`config.mk`:
```
export PLATFORM = ihp-sg13g2
export DESIGN_NAME = vga_sync_gen
export DESIGN_NICKNAME = d
export VERILOG_FILES = /design/src/rtl/vga_timing_pkg.sv /design/src/rtl/vga_sync_gen_delay.sv /design/src/rtl/vga_sync_gen.sv
export SDC_FILE = /design/constraint.sdc
export NUM_CORES = 1
export LEC_CHECK = 0
export BUFFER_PORTS_ARGS = -buffer_cell sg13g2_buf_2
export CELL_PAD_IN_SITES_DETAIL_PLACEMENT = 1
export CELL_PAD_IN_SITES_GLOBAL_PLACEMENT = 2
export CORE_ASPECT_RATIO = 0.6
export CORE_UTILIZATION = 30
export CTS_BUF_LIST = sg13g2_buf_4
export DETAILED_ROUTE_END_ITERATION = 8
export PLACE_DENSITY_LB_ADDON = 0.1
export SYNTH_ARGS = -nofsm -noshare
export SYNTH_HDL_FRONTEND = slang
export SYNTH_SLANG_ARGS = --single-unit
```
`constraint.sdc`:
```
create_clock -name i_clk_27 -period 2.09 [get_ports i_clk_27]
set_clock_uncertainty 0.2 [all_clocks]
set_input_delay 0.209 -clock i_clk_27 [delete_from_list [all_inputs] [get_ports i_clk_27]]
set_output_delay 0.209 -clock i_clk_27 [all_outputs]
set_load 0.01 [all_outputs]
```
`src/rtl/vga_timing_pkg.sv`:
```
// vga_timing_pkg: shared raster constants and helpers for the
// BAM status display (sync generator and RGB generator).
package vga_timing_pkg;

  localparam int CNT_W = 10;

  localparam int H_SYNC_D   = 96;
  localparam int H_BACK_D   = 46;
  localparam int H_ACTIVE_D = 640;
  localparam int H_TOTAL_D  = 858;

  localparam int V_SYNC_D   = 2;
  localparam int V_BACK_D   = 32;
  localparam int V_ACTIVE_D = 480;
  localparam int V_TOTAL_D  = 525;

  localparam int H_ACT_START_D = 142;
  localparam int V_ACT_START_D = 34;

  localparam int IMG_X0_D = 256;
  localparam int IMG_Y0_D = 160;
  localparam int IMG_W_D  = 128;
  localparam int IMG_H_D  = 160;

  localparam int SYNC_DELAY_D = 2;

  typedef struct packed {
    logic hsync;
    logic vsync;
    logic blank_n;
  } sync_bus_t;

  localparam sync_bus_t SYNC_IDLE = '{
    hsync:   1'b1,
    vsync:   1'b1,
    blank_n: 1'b0
  };

  function automatic logic in_rng(
    input logic [CNT_W-1:0] c,
    input int               lo,
    input int               hi
  );
    return (int'(c) >= lo) && (int'(c) <= hi);
  endfunction

endpackage

```
`src/rtl/vga_sync_gen_delay.sv`:
```
// vga_sync_delay: DEPTH-stage shift register for {hsync, vsync, blank_n}
// so DAC strobes line up with the RGB pipeline.
module vga_sync_delay
  import vga_timing_pkg::*;
#(
  parameter int DEPTH = SYNC_DELAY_D
) (
  input  logic      i_clk_27,
  input  logic      i_arst,
  input  sync_bus_t i_d,
  output sync_bus_t o_q
);

  sync_bus_t r_pipe [DEPTH];

  // Shift the strobes one stage per clock; reset fills with idle levels.
  always_ff @(posedge i_clk_27 or negedge i_arst) begin
    if (!i_arst) begin
      for (int i = 0; i < DEPTH; i++) begin
        r_pipe[i] <= SYNC_IDLE;
      end
    end else begin
      r_pipe[0] <= i_d;
      for (int i = 1; i < DEPTH; i++) begin
        r_pipe[i] <= r_pipe[i-1];
      end
    end
  end

  assign o_q = r_pipe[DEPTH-1];

endmodule

```
`src/rtl/vga_sync_gen.sv`:
```
// vga_sync_gen: raster counters, qualifiers, refresh strobe, delayed syncs.
// Define VGA_SYNC_FRAME_CNT_EN to add the 16-bit o_frame_cnt output.
module vga_sync_gen
  import vga_timing_pkg::*;
#(
  parameter int H_SYNC     = H_SYNC_D,
  parameter int H_BACK     = H_BACK_D,
  parameter int H_ACTIVE   = H_ACTIVE_D,
  parameter int H_TOTAL    = H_TOTAL_D,
  parameter int V_SYNC     = V_SYNC_D,
  parameter int V_BACK     = V_BACK_D,
  parameter int V_ACTIVE   = V_ACTIVE_D,
  parameter int V_TOTAL    = V_TOTAL_D,
  parameter int IMG_X0     = IMG_X0_D,
  parameter int IMG_Y0     = IMG_Y0_D,
  parameter int IMG_W      = IMG_W_D,
  parameter int IMG_H      = IMG_H_D,
  parameter int SYNC_DELAY = SYNC_DELAY_D
) (
  input  logic             i_clk_27,
  input  logic             i_arst,
  input  logic             i_on,
  input  logic             i_update,
  output logic [CNT_W-1:0] o_hcnt,
  output logic [CNT_W-1:0] o_vcnt,
  output logic             o_blank_n,
  output logic             o_active_area,
  output logic             o_image_active,
  output logic             o_new_data,
  output logic             o_hsync,
  output logic             o_vsync,
`ifdef VGA_SYNC_FRAME_CNT_EN
  output logic             o_dac_blank_n,
  output logic [15:0]      o_frame_cnt
`else
  output logic             o_dac_blank_n
`endif
);

  localparam int H_A0 = H_SYNC + H_BACK;
  localparam int H_A1 = H_A0 + H_ACTIVE - 1;
  localparam int V_A0 = V_SYNC + V_BACK;
  localparam int V_A1 = V_A0 + V_ACTIVE - 1;
  localparam int I_X0 = H_A0 + IMG_X0;
  localparam int I_X1 = I_X0 + IMG_W - 1;
  localparam int I_Y0 = V_A0 + IMG_Y0;
  localparam int I_Y1 = I_Y0 + IMG_H - 1;

  localparam logic [CNT_W-1:0] H_LAST = CNT_W'(H_TOTAL - 1);
  localparam logic [CNT_W-1:0] V_LAST = CNT_W'(V_TOTAL - 1);
  localparam logic [CNT_W-1:0] V_REL  = CNT_W'(V_A1 + 1);

  if (H_SYNC + H_BACK + H_ACTIVE >= H_TOTAL) begin : g_bad_h
    $error("vga_sync_gen: horizontal timing exceeds H_TOTAL");
  end
  if (V_SYNC + V_BACK + V_ACTIVE >= V_TOTAL) begin : g_bad_v
    $error("vga_sync_gen: vertical timing exceeds V_TOTAL");
  end
  if (H_TOTAL > (1 << CNT_W) || V_TOTAL > (1 << CNT_W)) begin : g_bad_w
    $error("vga_sync_gen: totals do not fit the counter width");
  end
  if (IMG_W < 1 || IMG_X0 < 0 || IMG_X0 + IMG_W > H_ACTIVE) begin : g_bad_ix
    $error("vga_sync_gen: image window outside active columns");
  end
  if (IMG_H < 1 || IMG_Y0 < 0 || IMG_Y0 + IMG_H > V_ACTIVE) begin : g_bad_iy
    $error("vga_sync_gen: image window outside active rows");
  end
  if (SYNC_DELAY < 1 || SYNC_DELAY > 4) begin : g_bad_d
    $error("vga_sync_gen: SYNC_DELAY must be 1..4");
  end

  logic [CNT_W-1:0] r_hcnt;
  logic [CNT_W-1:0] r_vcnt;
  logic [CNT_W-1:0] w_hnext;
  logic [CNT_W-1:0] w_vnext;
  logic             w_hwrap;
  logic             w_fwrap;

  logic w_act;
  logic w_img;
  logic w_hs;
  logic w_vs;
  logic w_rel;
  logic w_fire;

  logic r_active;
  logic r_image;
  logic r_hs;
  logic r_vs;
  logic r_pend;
  logic r_new_data;

  sync_bus_t w_pre;
  sync_bus_t w_dly;

  // Next raster position; parked at the origin while the display is off.
  always_comb begin
    w_hnext = '0;
    w_vnext = '0;
    w_fwrap = 1'b0;
    w_hwrap = (r_hcnt == H_LAST);
    if (i_on) begin
      if (w_hwrap) begin
        w_fwrap = (r_vcnt == V_LAST);
        w_vnext = w_fwrap ? '0 : r_vcnt + 1'b1;
      end else begin
        w_hnext = r_hcnt + 1'b1;
        w_vnext = r_vcnt;
      end
    end
  end

  // Decode the next position so registered qualifiers match the counters.
  always_comb begin
    w_act = 1'b0;
    w_img = 1'b0;
    w_hs  = 1'b1;
    w_vs  = 1'b1;
    w_rel = 1'b0;
    if (i_on) begin
      w_act = in_rng(w_hnext, H_A0, H_A1)
           && in_rng(w_vnext, V_A0, V_A1);
      w_img = in_rng(w_hnext, I_X0, I_X1)
           && in_rng(w_vnext, I_Y0, I_Y1);
      w_hs  = !in_rng(w_hnext, 0, H_SYNC - 1);
      w_vs  = !in_rng(w_vnext, 0, V_SYNC - 1);
      w_rel = (w_hnext == '0) && (w_vnext == V_REL);
    end
  end

  assign w_fire = w_rel && r_pend;

  // Raster counters.
  always_ff @(posedge i_clk_27 or negedge i_arst) begin
    if (!i_arst) begin
      r_hcnt <= '0;
      r_vcnt <= '0;
    end else begin
      r_hcnt <= w_hnext;
      r_vcnt <= w_vnext;
    end
  end

  // Counter-aligned qualifiers and pre-delay syncs.
  always_ff @(posedge i_clk_27 or negedge i_arst) begin
    if (!i_arst) begin
      r_active <= 1'b0;
      r_image  <= 1'b0;
      r_hs     <= 1'b1;
      r_vs     <= 1'b1;
    end else begin
      r_active <= w_act;
      r_image  <= w_img;
      r_hs     <= w_hs;
      r_vs     <= w_vs;
    end
  end

  // Refresh request latch; released on the first line below the text area.
  // A request landing on the release edge survives for the next frame.
  always_ff @(posedge i_clk_27 or negedge i_arst) begin
    if (!i_arst) begin
      r_pend     <= 1'b0;
      r_new_data <= 1'b0;
    end else begin
      r_pend     <= i_update || (r_pend && !w_fire);
      r_new_data <= w_fire;
    end
  end

  assign w_pre = '{hsync: r_hs, vsync: r_vs, blank_n: r_active};

  vga_sync_delay #(
    .DEPTH (SYNC_DELAY)
  ) u_dly (
    .i_clk_27 (i_clk_27),
    .i_arst   (i_arst),
    .i_d      (w_pre),
    .o_q      (w_dly)
  );

`ifdef VGA_SYNC_FRAME_CNT_EN
  logic [15:0] r_frame_cnt;

  // Count completed frames; holds while the raster is parked.
  always_ff @(posedge i_clk_27 or negedge i_arst) begin
    if (!i_arst) begin
      r_frame_cnt <= '0;
    end else if (w_fwrap) begin
      r_frame_cnt <= r_frame_cnt + 16'd1;
    end
  end

  assign o_frame_cnt = r_frame_cnt;
`endif

  assign o_hcnt         = r_hcnt;
  assign o_vcnt         = r_vcnt;
  assign o_blank_n      = r_active;
  assign o_active_area  = r_active;
  assign o_image_active = r_image;
  assign o_new_data     = r_new_data;
  assign o_hsync        = w_dly.hsync;
  assign o_vsync        = w_dly.vsync;
  assign o_dac_blank_n  = w_dly.blank_n;

endmodule
```
==> flow_metrics.py, run 1 <==
metrics = {
    "global_route": {
        "overflow": 0,
        "grt_use_total_pct": 5.35,
        "grt_antenna_before_repair": 0,
        "largest_net_degree_at_the_start_of_global_routing": 9,
        "grt_first_pass_wirelength_um": 11600,
        "grt_pass1_vias": 1760,
    },
    "drt": {
        "routed_vias": 1617,
        "drc": 0,
        "detailedRoute.firstPassIterationCount": 4,
        "initialDrtViolationCount": 67,
        "via_per_inst": 6.39,
        "totalWireLength_um": 7340,
        "ant_nets": 0,
        "average_wire_length_per_cell_after_detail_routing_um": 29.0,
    },
    "critical_path": {
        "cp_top_family": "simple AND/OR/NAND/NOR gates",
        "worstSetupPathDepth": 8,
        "cp.required_ns": 1.99,
        "startpoint_type": "flop",
        "timing.critical_path.from": "o_hcnt[5]",
        "cp_num_buf_inv": 1,
        "reg2reg_slack_ns": 0.22,
        "worst_path_max_delay_cell": "nor4_2",
        "timing.critical_path.arrival_ns": 1.77,
        "timing.rr.start": "o_hcnt[5]",
        "crit_path_max_fanout": 7,
        "end_kind": "flop",
        "timing.critical_path.to": "o_active_area",
        "critPathKind": "flop to flop",
        "cpPeakStageDelay_ns": 0.29,
        "worst-r2r-cell-count": 8,
        "cp_cell_sequence": "nor2_1 -> nand4_1 -> buf_1 -> nor4_2 -> mux2_2 -> and4_1 -> a21oi_1 -> a221oi_1",
        "r2r-end": "o_active_area",
    },
    "power": {
        "seq_power_share_pct": 70.4,
        "power_report.internal_total_mw": 1.01,
        "power_frac_comb_pct": 4.2,
        "switchingPower_mw": 0.178,
        "clockPowerShare_pct": 25.4,
        "power.density_cell_area_nw_per_um2": 315,
        "ir_worst_vdd_mv": 1.90,
        "netSwitchingFraction_pct": 15.0,
        "leak_pwr_nw": 388,
    },
    "finish": {
        "fin_nets": 259,
        "final_layout_size_suffix_gt1_share_pct": 18.6,
        "antennaDiodeCount": 0,
        "areaGrowthSynthToFinish_pct": 15.8,
    },
    "synthesis": {
        "yosys_register_bits": 32,
        "yosysUniqueCellTypes": 35,
        "ys.warnings.count": 1,
        "synth-seq-area-share_pct": 48.2,
        "synth_cells": 199,
        "synth.net_count": 203,
        "mappedNetlistArea_um2": 3250,
        "synthFlopType": "dfrbpq_1",
        "synthesis.area_per_instance_um2": 16.3,
    },
    "placed_design": {
        "port_buffers": 30,
        "dpl.hpwl_um": 5800,
        "placement.setup.worst_slack_ns": 0.243,
        "globalplace.congestion": 0.464,
    },
    "floorplan": {
        "floorplan.rows": 20,
        "initial_standard_cell_utilization_of_the_core_pct": 32.1,
        "die_w_um": 169,
        "tap_cells": 0,
        "core_um2": 10100,
        "io-pin-count": 31,
        "fp.dieArea_um2": 19600,
        "die_height_um": 116,
    },
    "clock_tree": {
        "clock_tree.htree_level_count": 3,
        "tritoncts_clock_tree": "built",
        "postCtsSetupBuffers": 0,
        "clk_tree_root_cell": "buf_4",
        "clkSinkCount": 32,
        "clkLatencyLatePin_ns": 0.23,
        "clock_tree.buffer_depth": 2,
        "cts_made_buffers": 9,
        "cts.reportedPaths.clkPinSlew_ns": 0.05,
    },
    "run_status": {
        "status": "complete, but fails checks",
        "violations_in_the_final_reports": "negative hold slack",
    },
    "timing": {
        "tightestPinTransition_ns": 0.290,
        "layout_worst_path_cycle_share_pct": 89.7,
        "rsz0062_at_grt": "no",
        "drv_fanout": 0,
        "slew_violations": 0,
        "fmax_mhz": 533,
        "fin_worst_hold_slack_ns": -0.00247,
        "post_route_setup_tns_ns": 0,
        "post-route-worst-setup-slack_ns": 0.216,
        "finalCriticalPeriod_ns": 1.87,
        "setup_viol_count_final": 0,
        "slew_headroom_pct": 88.4,
        "hold_viol": 2,
    },
    "worst_hold_path": {
        "worstHoldPathType": "flop to flop",
    },
    "flow_run": {
        "maxcap_viol_count": 0,
    },
}
## how the worst min path moves through the flow
stage | start | end | depth (start not counted)
after CTS | u_dly.r_pipe[3] | u_dly.o_q[0] | 0
after global placement | r_hs | u_dly.r_pipe[5] | 0
final | u_dly.r_pipe[4] | u_dly.o_q[1] | 0
after global routing | u_dly.r_pipe[3] | u_dly.o_q[0] | 0
after detailed placement | r_hs | u_dly.r_pipe[5] | 0
after floorplan | u_dly.r_pipe[3] | u_dly.o_q[0] | 0
## area by class of cell
cell class                 count  area (µm²)
clock buffer                   9         131
fill                         737        6360
inverter                      13        70.8
multi-input combinational    148        1530
sequential                    32        1570
timing repair buffer          51         470
## per-stage QoR
stage	cell area [µm²]	power [mW]	utilization [%]	cells
after floorplan	3250	0.867	-	199
after global placement	3550	0.890	35.1	239
after detailed placement	3550	0.890	35.1	239
after CTS	3760	1.20	37.2	253
after global routing	3760	1.23	37.2	253
final	3760	1.19	37.2	253
## cell families after synthesis
kind of cell              share of synthesized area (%)
xor gates and xnor gates                           7.59
AOI/OAI and AO/OA                                  6.02
buffers and inverters                              4.86
and+or+nand+nor                                    31.6
DFF                                                48.2
muxes                                              1.73
## layer usage
layer	track usage, %	vias to the layer above	wire length, µm
Metal5	0	-	0
Metal2	12.5	767	3590
Metal3	9.17	28	3610
Metal4	0.0686	0	148
Metal1	-	822	-
## sequential cells by signal, summed over array words and instances (netlist names)
signal,cells
o_active_area,1
o_hcnt,10
o_image_active,1
o_new_data,1
o_vcnt,10
r_hs,1
r_pend,1
r_vs,1
u_dly.o_q,3
u_dly.r_pipe,3
## power groups by stage
stage	Combinational [mW]	Sequential [mW]	Clock [mW]
after detailed placement	0.0450	0.845	0
after global placement	0.0448	0.845	0
after floorplan	0.0206	0.846	0
final	0.0494	0.836	0.302
after global routing	0.0555	0.837	0.338
after CTS	0.0509	0.836	0.311
## Yosys cell counts (2+ instances only)
master    number  area, µm²
dfrbpq_1      32       1570
nor2_1        25        181
nand2_1       14        102
inv_1         13       70.8
xnor2_1       12        174
nand3_1       11       99.8
and2_1         9       81.6
nand4_1        8       87.1
nor4_1         7       76.2
o21ai_1        7       63.5
a21oi_1        6       54.4
nor3_1         6       54.4
and4_1         5       72.6
nand2b_1       5       45.4
xor2_1         5       72.6
or2_1          4       36.3
a221oi_1       3       43.5
and3_1         3       38.1
nand2_2        3       32.7
a22oi_1        2       21.7
buf_2          2       18.1
buf_8          2       47.2
mux2_1         2       36.3
nor2b_1        2       18.1
## repair_timing
action	in CTS	in global routing
gates resized for setup	0	0
hold endpoints to repair	5	0
hold buffers	5	0
## cells in the final DEF (no fill, tap or decap), types with 2 or more instances in the layout
cell type and count:
nor4_1 7, inv_1 13, and3_1 3, and4_1 5, a22oi_1 2, or2_1 4
and2_1 9, nand2b_1 5, xor2_1 5, nor3_1 6, xnor2_1 12, dfrbpq_1 32
buf_4 9, nand3_1 11, nor2b_1 2, dlygate4sd3_1 5, nand2_2 3, nor2_1 25
buf_2 30, buf_1 16, o21ai_1 7, a21oi_1 6, a221oi_1 3, nand4_1 8
mux2_1 2, nand2_1 14
No activity file was read; power rests on OpenSTA's default activity.
==> inputs of run 2 (changes only) <==
==> constraint.sdc (replaced) <==
create_clock -name i_clk_27 -period 2.2 [get_ports i_clk_27]
set_clock_uncertainty 0.2 [all_clocks]
set_input_delay 0.22 -clock i_clk_27 [delete_from_list [all_inputs] [get_ports i_clk_27]]
set_output_delay 0.22 -clock i_clk_27 [all_outputs]
set_load 0.01 [all_outputs]
==> run 2 against run 1 <==
Clock-buffer cell count unchanged. Die area did not move. Critical endpoint is now o_image_active. Sequential share of layout area increased by 0.22 points. First-iteration DRC count increased by 6.0%. Fmax fell by 2.2%. The run now ends clean. Cell count fell by 1.6%. Wire length is 1.5% lower. Total power fell by 4.7%.
==> flow_metrics.py, run 2 (synthesized netlist as in run 1, its figures left out) <==
metrics = {
    "power": {
        "ir_worst_vdd_mv": 5.92,
        "leak_pwr_nw": 393,
        "post-layout-total-power_mw": 1.13,
        "power.density_cell_area_nw_per_um2": 302,
    },
    "finish": {
        "fillers": 724,
        "antennaDiodeCount": 0,
        "footprint_of_the_multi_input_gates_um2": 1530,
        "sequential_cell_area_um2": 1570,
        "final_layout_size_suffix_gt1_share_pct": 18.9,
        "areaGrowthSynthToFinish_pct": 15.2,
        "fin_nets": 255,
        "fin_cells": 249,
        "layout_commonest_cell": "dfrbpq_1",
        "most_used_cells_in_the_layout_excluding_fill_and_tap_cells": "dfrbpq_1 (32), buf_2 (30), nor2_1 (25)",
    },
    "critical_path": {
        "critPathKind": "flop to flop",
        "startpoint_type": "flop",
        "cpPeakStageDelay_ns": 0.27,
        "crit_path_max_fanout": 8,
        "timing.critical_path.from": "o_hcnt[0]",
        "path_common_cell": "nor4_1",
        "end_kind": "flop",
        "worst_path_max_delay_cell": "dfrbpq_1",
        "cp.required_ns": 2.08,
        "cp_cell_sequence": "nor2b_2 -> nand4_1 -> buf_1 -> nor2_1 -> mux2_1 -> a221oi_1 -> nor4_1 -> nor4_1",
        "timing.rr.start": "o_hcnt[0]",
        "reg2reg_slack_ns": 0.28,
        "timing.critical_path.arrival_ns": 1.80,
    },
    "drt": {
        "ant_nets": 0,
        "via_per_inst": 6.23,
        "totalWireLength_um": 7230,
        "detailedRoute.firstPassIterationCount": 4,
        "initialDrtViolationCount": 71,
        "average_wire_length_per_cell_after_detail_routing_um": 29.0,
        "drc": 0,
        "routed_vias": 1552,
    },
    "floorplan": {
        "io-pin-count": 31,
        "floorplan.rows": 20,
        "tap_cells": 0,
        "core_um2": 10100,
        "die_w_um": 169,
        "die_height_um": 116,
        "fp.dieArea_um2": 19600,
        "initial_standard_cell_utilization_of_the_core_pct": 32.1,
    },
    "clock_tree": {
        "tritoncts_clock_tree": "built",
        "post_cts.resized_instances": 0,
        "cts_made_buffers": 9,
        "clkSinkCount": 32,
        "cts.reportedPaths.clkPinSlew_ns": 0.05,
        "clock_tree.buffer_depth": 2,
        "clock_tree.htree_level_count": 3,
        "clkLatencyLatePin_ns": 0.23,
        "clk_tree_root_cell": "buf_4",
    },
    "timing": {
        "fmax_mhz": 522,
        "tightestPinTransition_ns": 0.309,
        "hold_viol": 0,
        "slew_violations": 0,
        "slew_headroom_pct": 87.7,
        "rsz0062_at_grt": "no",
        "layout_worst_path_cycle_share_pct": 87.1,
        "post_route_setup_tns_ns": 0,
        "setup_viol_count_final": 0,
        "finalCriticalPeriod_ns": 1.92,
        "drv_fanout": 0,
    },
    "global_route": {
        "largest_net_degree_at_the_start_of_global_routing": 9,
        "grt_first_pass_wirelength_um": 11900,
        "grt_pass1_vias": 1709,
        "grt_use_total_pct": 5.39,
        "grt_antenna_before_repair": 0,
        "overflow": 0,
    },
    "placed_design": {
        "placed_cells": 234,
        "globalplace.congestion": 0.459,
        "dpl.hpwl_um": 5580,
        "port_buffers": 30,
    },
    "run_status": {
        "status": "completed",
    },
    "worst_hold_path": {
        "worstHoldPathType": "flop to flop",
        "worstHoldStart": "r_vs",
    },
    "flow_run": {
        "maxcap_viol_count": 0,
    },
}
## run 2: cell types whose count changed in the layout (fill, tap and decap cells not counted)
| cell | previous run | this run |
|---|---|---|
| buf_1 | 16 | 11 |
| dlygate4sd3_1 | 5 | 6 |
## run 2: area by class of cell
class                           instances  share of cell area (%)
Clock buffer                            9                    3.49
Inverter                               13                    1.89
Multi-Input combinational cell        148                    40.7
Sequential cell                        32                    41.9
Timing Repair Buffer                   47                    12.0
## run 2: per-stage QoR
| step | worst slack, ns | instance area [µm²] | utilization [%] | hold slack (ns) |
|---|---|---|---|---|
| final | 0.284 | 3740 | 37.0 | 0.0107 |
| after global routing | 0.0831 | 3740 | 37.0 | 0.0154 |
| after CTS | 0.257 | 3740 | 37.0 | 0.00834 |
| after detailed placement | 0.296 | 3520 | 34.7 | -0.0137 |
| after global placement | 0.304 | 3520 | 34.7 | -0.0158 |
| after floorplan | 0.524 | 3250 | - | -0.0164 |
## run 2: metal layers
layer / GRT usage (%) / wire [µm] / vias up
Metal1: - / - / 812
Metal2: 12.2 / 3550 / 728
Metal3: 9.58 / 3640 / 12
Metal4: 0 / 39 / 0
Metal5: 0 / 0 / -
## run 2: path summary, 6_finish.rpt
| kind | to | depth (start not counted) |
|---|---|---|
| max in group asynchronous | o_vcnt[7] | 3 |
| min in group asynchronous | o_hcnt[6] | 1 |
| max | o_image_active | 8 |
| min | u_dly.r_pipe[4] | 0 |
| min reg2reg | u_dly.r_pipe[4] | 0 |
| max reg2reg | o_image_active | 8 |
## run 2: what timing repair did
| item | 4_1_cts | 5_1_grt |
|---|---|---|
| hold buffers | 6 | 0 |
| setup buffers | 0 | 0 |
| hold endpoints to repair | 6 | 0 |
| endpoints found under the setup margin | 0 | 0 |
## run 2: critical path: cells and delay by family (launching register included)
family | cells | cell delay (ns)
AOI/OAI and AO/OA | 1 | 0.17
buffers and inverters | 1 | 0.17
DFF | 1 | 0.27
muxes | 1 | 0.22
and+or+nand+nor | 5 | 0.75
## run 2: report_power, final
part           internal, mW  switching [mW]
Clock                 0.149           0.141
Sequential            0.790         0.00605
Combinational        0.0185          0.0263
Total                 0.957           0.174
==> inputs of run 3 (changes only) <==
--- a/config.mk
+++ b/config.mk
@@ -9,7 +9,7 @@
 export CELL_PAD_IN_SITES_DETAIL_PLACEMENT = 1
 export CELL_PAD_IN_SITES_GLOBAL_PLACEMENT = 2
 export CORE_ASPECT_RATIO = 0.6
-export CORE_UTILIZATION = 30
+export CORE_UTILIZATION = 41
 export CTS_BUF_LIST = sg13g2_buf_4
 export DETAILED_ROUTE_END_ITERATION = 8
 export PLACE_DENSITY_LB_ADDON = 0.1
==> run 3 against run 2 <==
The run now ends with negative hold slack unresolved. Register-to-register slack worse by 0.06 ns. First-iteration DRC count is 35% higher. Clock-buffer cell count unchanged. Fmax fell by 2.8%. Flip-flop and latch count is the same. Combinational power shrank 4%. Utilization increased by 14 points. Largest cell class unchanged. Global-route usage grew 1.3 points. Total power is 0.68% lower. Clock power down 2%.
==> flow_metrics.py, run 3 (synthesized netlist as in run 1, its figures left out) <==
metrics = {
    "floorplan": {
        "floorplan.rows": 17,
        "fp.dieArea_um2": 15600,
        "initial_standard_cell_utilization_of_the_core_pct": 44.3,
        "die_w_um": 150,
        "die_height_um": 104,
        "core_um2": 7340,
        "io-pin-count": 31,
        "tap_cells": 0,
    },
    "clock_tree": {
        "clock_tree.htree_level_count": 3,
        "post_cts.resized_instances": 0,
        "tritoncts_clock_tree": "built",
        "cts_made_buffers": 9,
        "clkSinkCount": 32,
        "cts.reportedPaths.clkPinSlew_ns": 0.04,
        "clk_tree_root_cell": "buf_4",
        "hold_buffers": 4,
        "clkLatencyLatePin_ns": 0.23,
        "postCtsSetupBuffers": 0,
        "clock_tree.buffer_depth": 2,
    },
    "drt": {
        "drc": 0,
        "metal3RoutedLength_um": 3520,
        "totalWireLength_um": 7220,
        "average_wire_length_per_cell_after_detail_routing_um": 29.2,
        "metal2Wirelength_um": 3370,
        "routed_vias": 1609,
        "ant_nets": 0,
        "via_per_inst": 6.51,
        "routed_wire_length_on_metal4_um": 332,
        "initialDrtViolationCount": 96,
        "detailedRoute.firstPassIterationCount": 4,
    },
    "power": {
        "power.density_cell_area_nw_per_um2": 303,
        "leak_pwr_nw": 220,
        "ir_worst_vdd_mv": 2.74,
    },
    "finish": {
        "antennaDiodeCount": 0,
        "layout_commonest_cell": "dfrbpq_1",
        "fin_nets": 253,
        "sequential_cell_area_um2": 1570,
        "areaGrowthSynthToFinish_pct": 14.2,
        "most_used_cells_in_the_layout_excluding_fill_and_tap_cells": "dfrbpq_1 (32), buf_2 (31), nor2_1 (25)",
        "fin_cells": 247,
        "fillers": 507,
        "footprint_of_the_multi_input_gates_um2": 1530,
        "final_layout_size_suffix_gt1_share_pct": 19.4,
    },
    "placed_design": {
        "port_buffers": 30,
        "placed_cells": 234,
        "globalplace.congestion": 0.463,
        "dpl.hpwl_um": 5520,
    },
    "global_route": {
        "largest_net_degree_at_the_start_of_global_routing": 9,
        "grt_first_pass_wirelength_um": 11400,
        "top_usage_layer": "Metal2",
        "grt_util_metal2_pct": 15.8,
        "overflow": 0,
        "grt_antenna_before_repair": 0,
        "grt_use_total_pct": 6.73,
        "metal3_usage_pct": 11.5,
        "groute.layer.metal4.usage_pct": 0.0589,
        "grt_pass1_vias": 1671,
    },
    "timing": {
        "drv_fanout": 0,
        "hold_viol": 1,
        "fmax_mhz": 507,
        "finalCriticalPeriod_ns": 1.97,
        "slew_violations": 0,
        "fin_worst_hold_slack_ns": -0.00122,
        "tightestPinTransition_ns": 0.313,
        "layout_worst_path_cycle_share_pct": 89.7,
        "rsz0062_at_grt": "no",
        "setup_viol_count_final": 0,
        "slew_headroom_pct": 87.5,
        "post_route_setup_tns_ns": 0,
    },
    "critical_path": {
        "critPathKind": "flop to flop",
        "crit_path_max_fanout": 8,
        "startpoint_type": "flop",
        "cp.required_ns": 2.09,
        "timing.critical_path.arrival_ns": 1.86,
        "end_kind": "flop",
    },
    "worst_hold_path": {
        "worstHoldPathType": "flop to flop",
    },
    "run_status": {
        "status": "complete, but fails checks",
        "violations_in_the_final_reports": "negative hold slack",
    },
    "flow_run": {
        "maxcap_viol_count": 0,
    },
}
==> run 3: layout make-up <==
class	instances	share of cell area, %
inverter	13	1.91
multi-input combinational	148	41.1
clock buffer	9	3.52
sequential	32	42.2
timing repair buffer	45	11.3
==> run 3: final timing paths <==
kind                           start               to  slack (ns)  depth (start not counted)
setup / recovery           o_hcnt[0]    o_active_area        0.23                          7
hold / removal                  r_vs  u_dly.r_pipe[4]      -0.001                          0
setup reg to reg           o_hcnt[0]    o_active_area        0.23                          7
hold reg to reg                 r_vs  u_dly.r_pipe[4]      -0.001                          0
max in group asynchronous     i_arst        o_vcnt[1]        1.27                          3
min in group asynchronous     i_arst        o_vcnt[5]        0.07                          1
==> run 3: stage by stage <==
step	setup slack [ns]	area, µm²	power, mW	util, %	hold WS (ns)
3_3_place_gp	0.347	3520	0.844	47.9	-0.0148
2_1_floorplan	0.524	3250	0.823	-	-0.0164
6_report	0.228	3710	1.12	50.6	-0.00122
4_1_cts	0.223	3710	1.13	50.6	0.000568
5_1_grt	0.0675	3710	1.16	50.6	0.00143
3_5_place_dp	0.271	3520	0.845	47.9	-0.0152
==> run 3: power breakdown <==
group          total (mW)  switching (mW)  internal, mW
Combinational      0.0431          0.0262        0.0168
Clock               0.285           0.135         0.149
Sequential          0.796         0.00632         0.790
==> run 3: metal layers <==
layer / part of all wire [%] / vias up
Metal5: 0 / -
Metal4: 4.6 / 0
Metal3: 49 / 60
Metal2: 47 / 738
Metal1: - / 811
==> run 3: critical path, cell delays in order, from the launching register on <==
cell	delay (ns)
dfrbpq_1	0.27
nor2b_2	0.17
nand4_1	0.30
nor4_2	0.33
mux2_2	0.20
and4_1	0.16
a21oi_1	0.07
a221oi_1	0.15
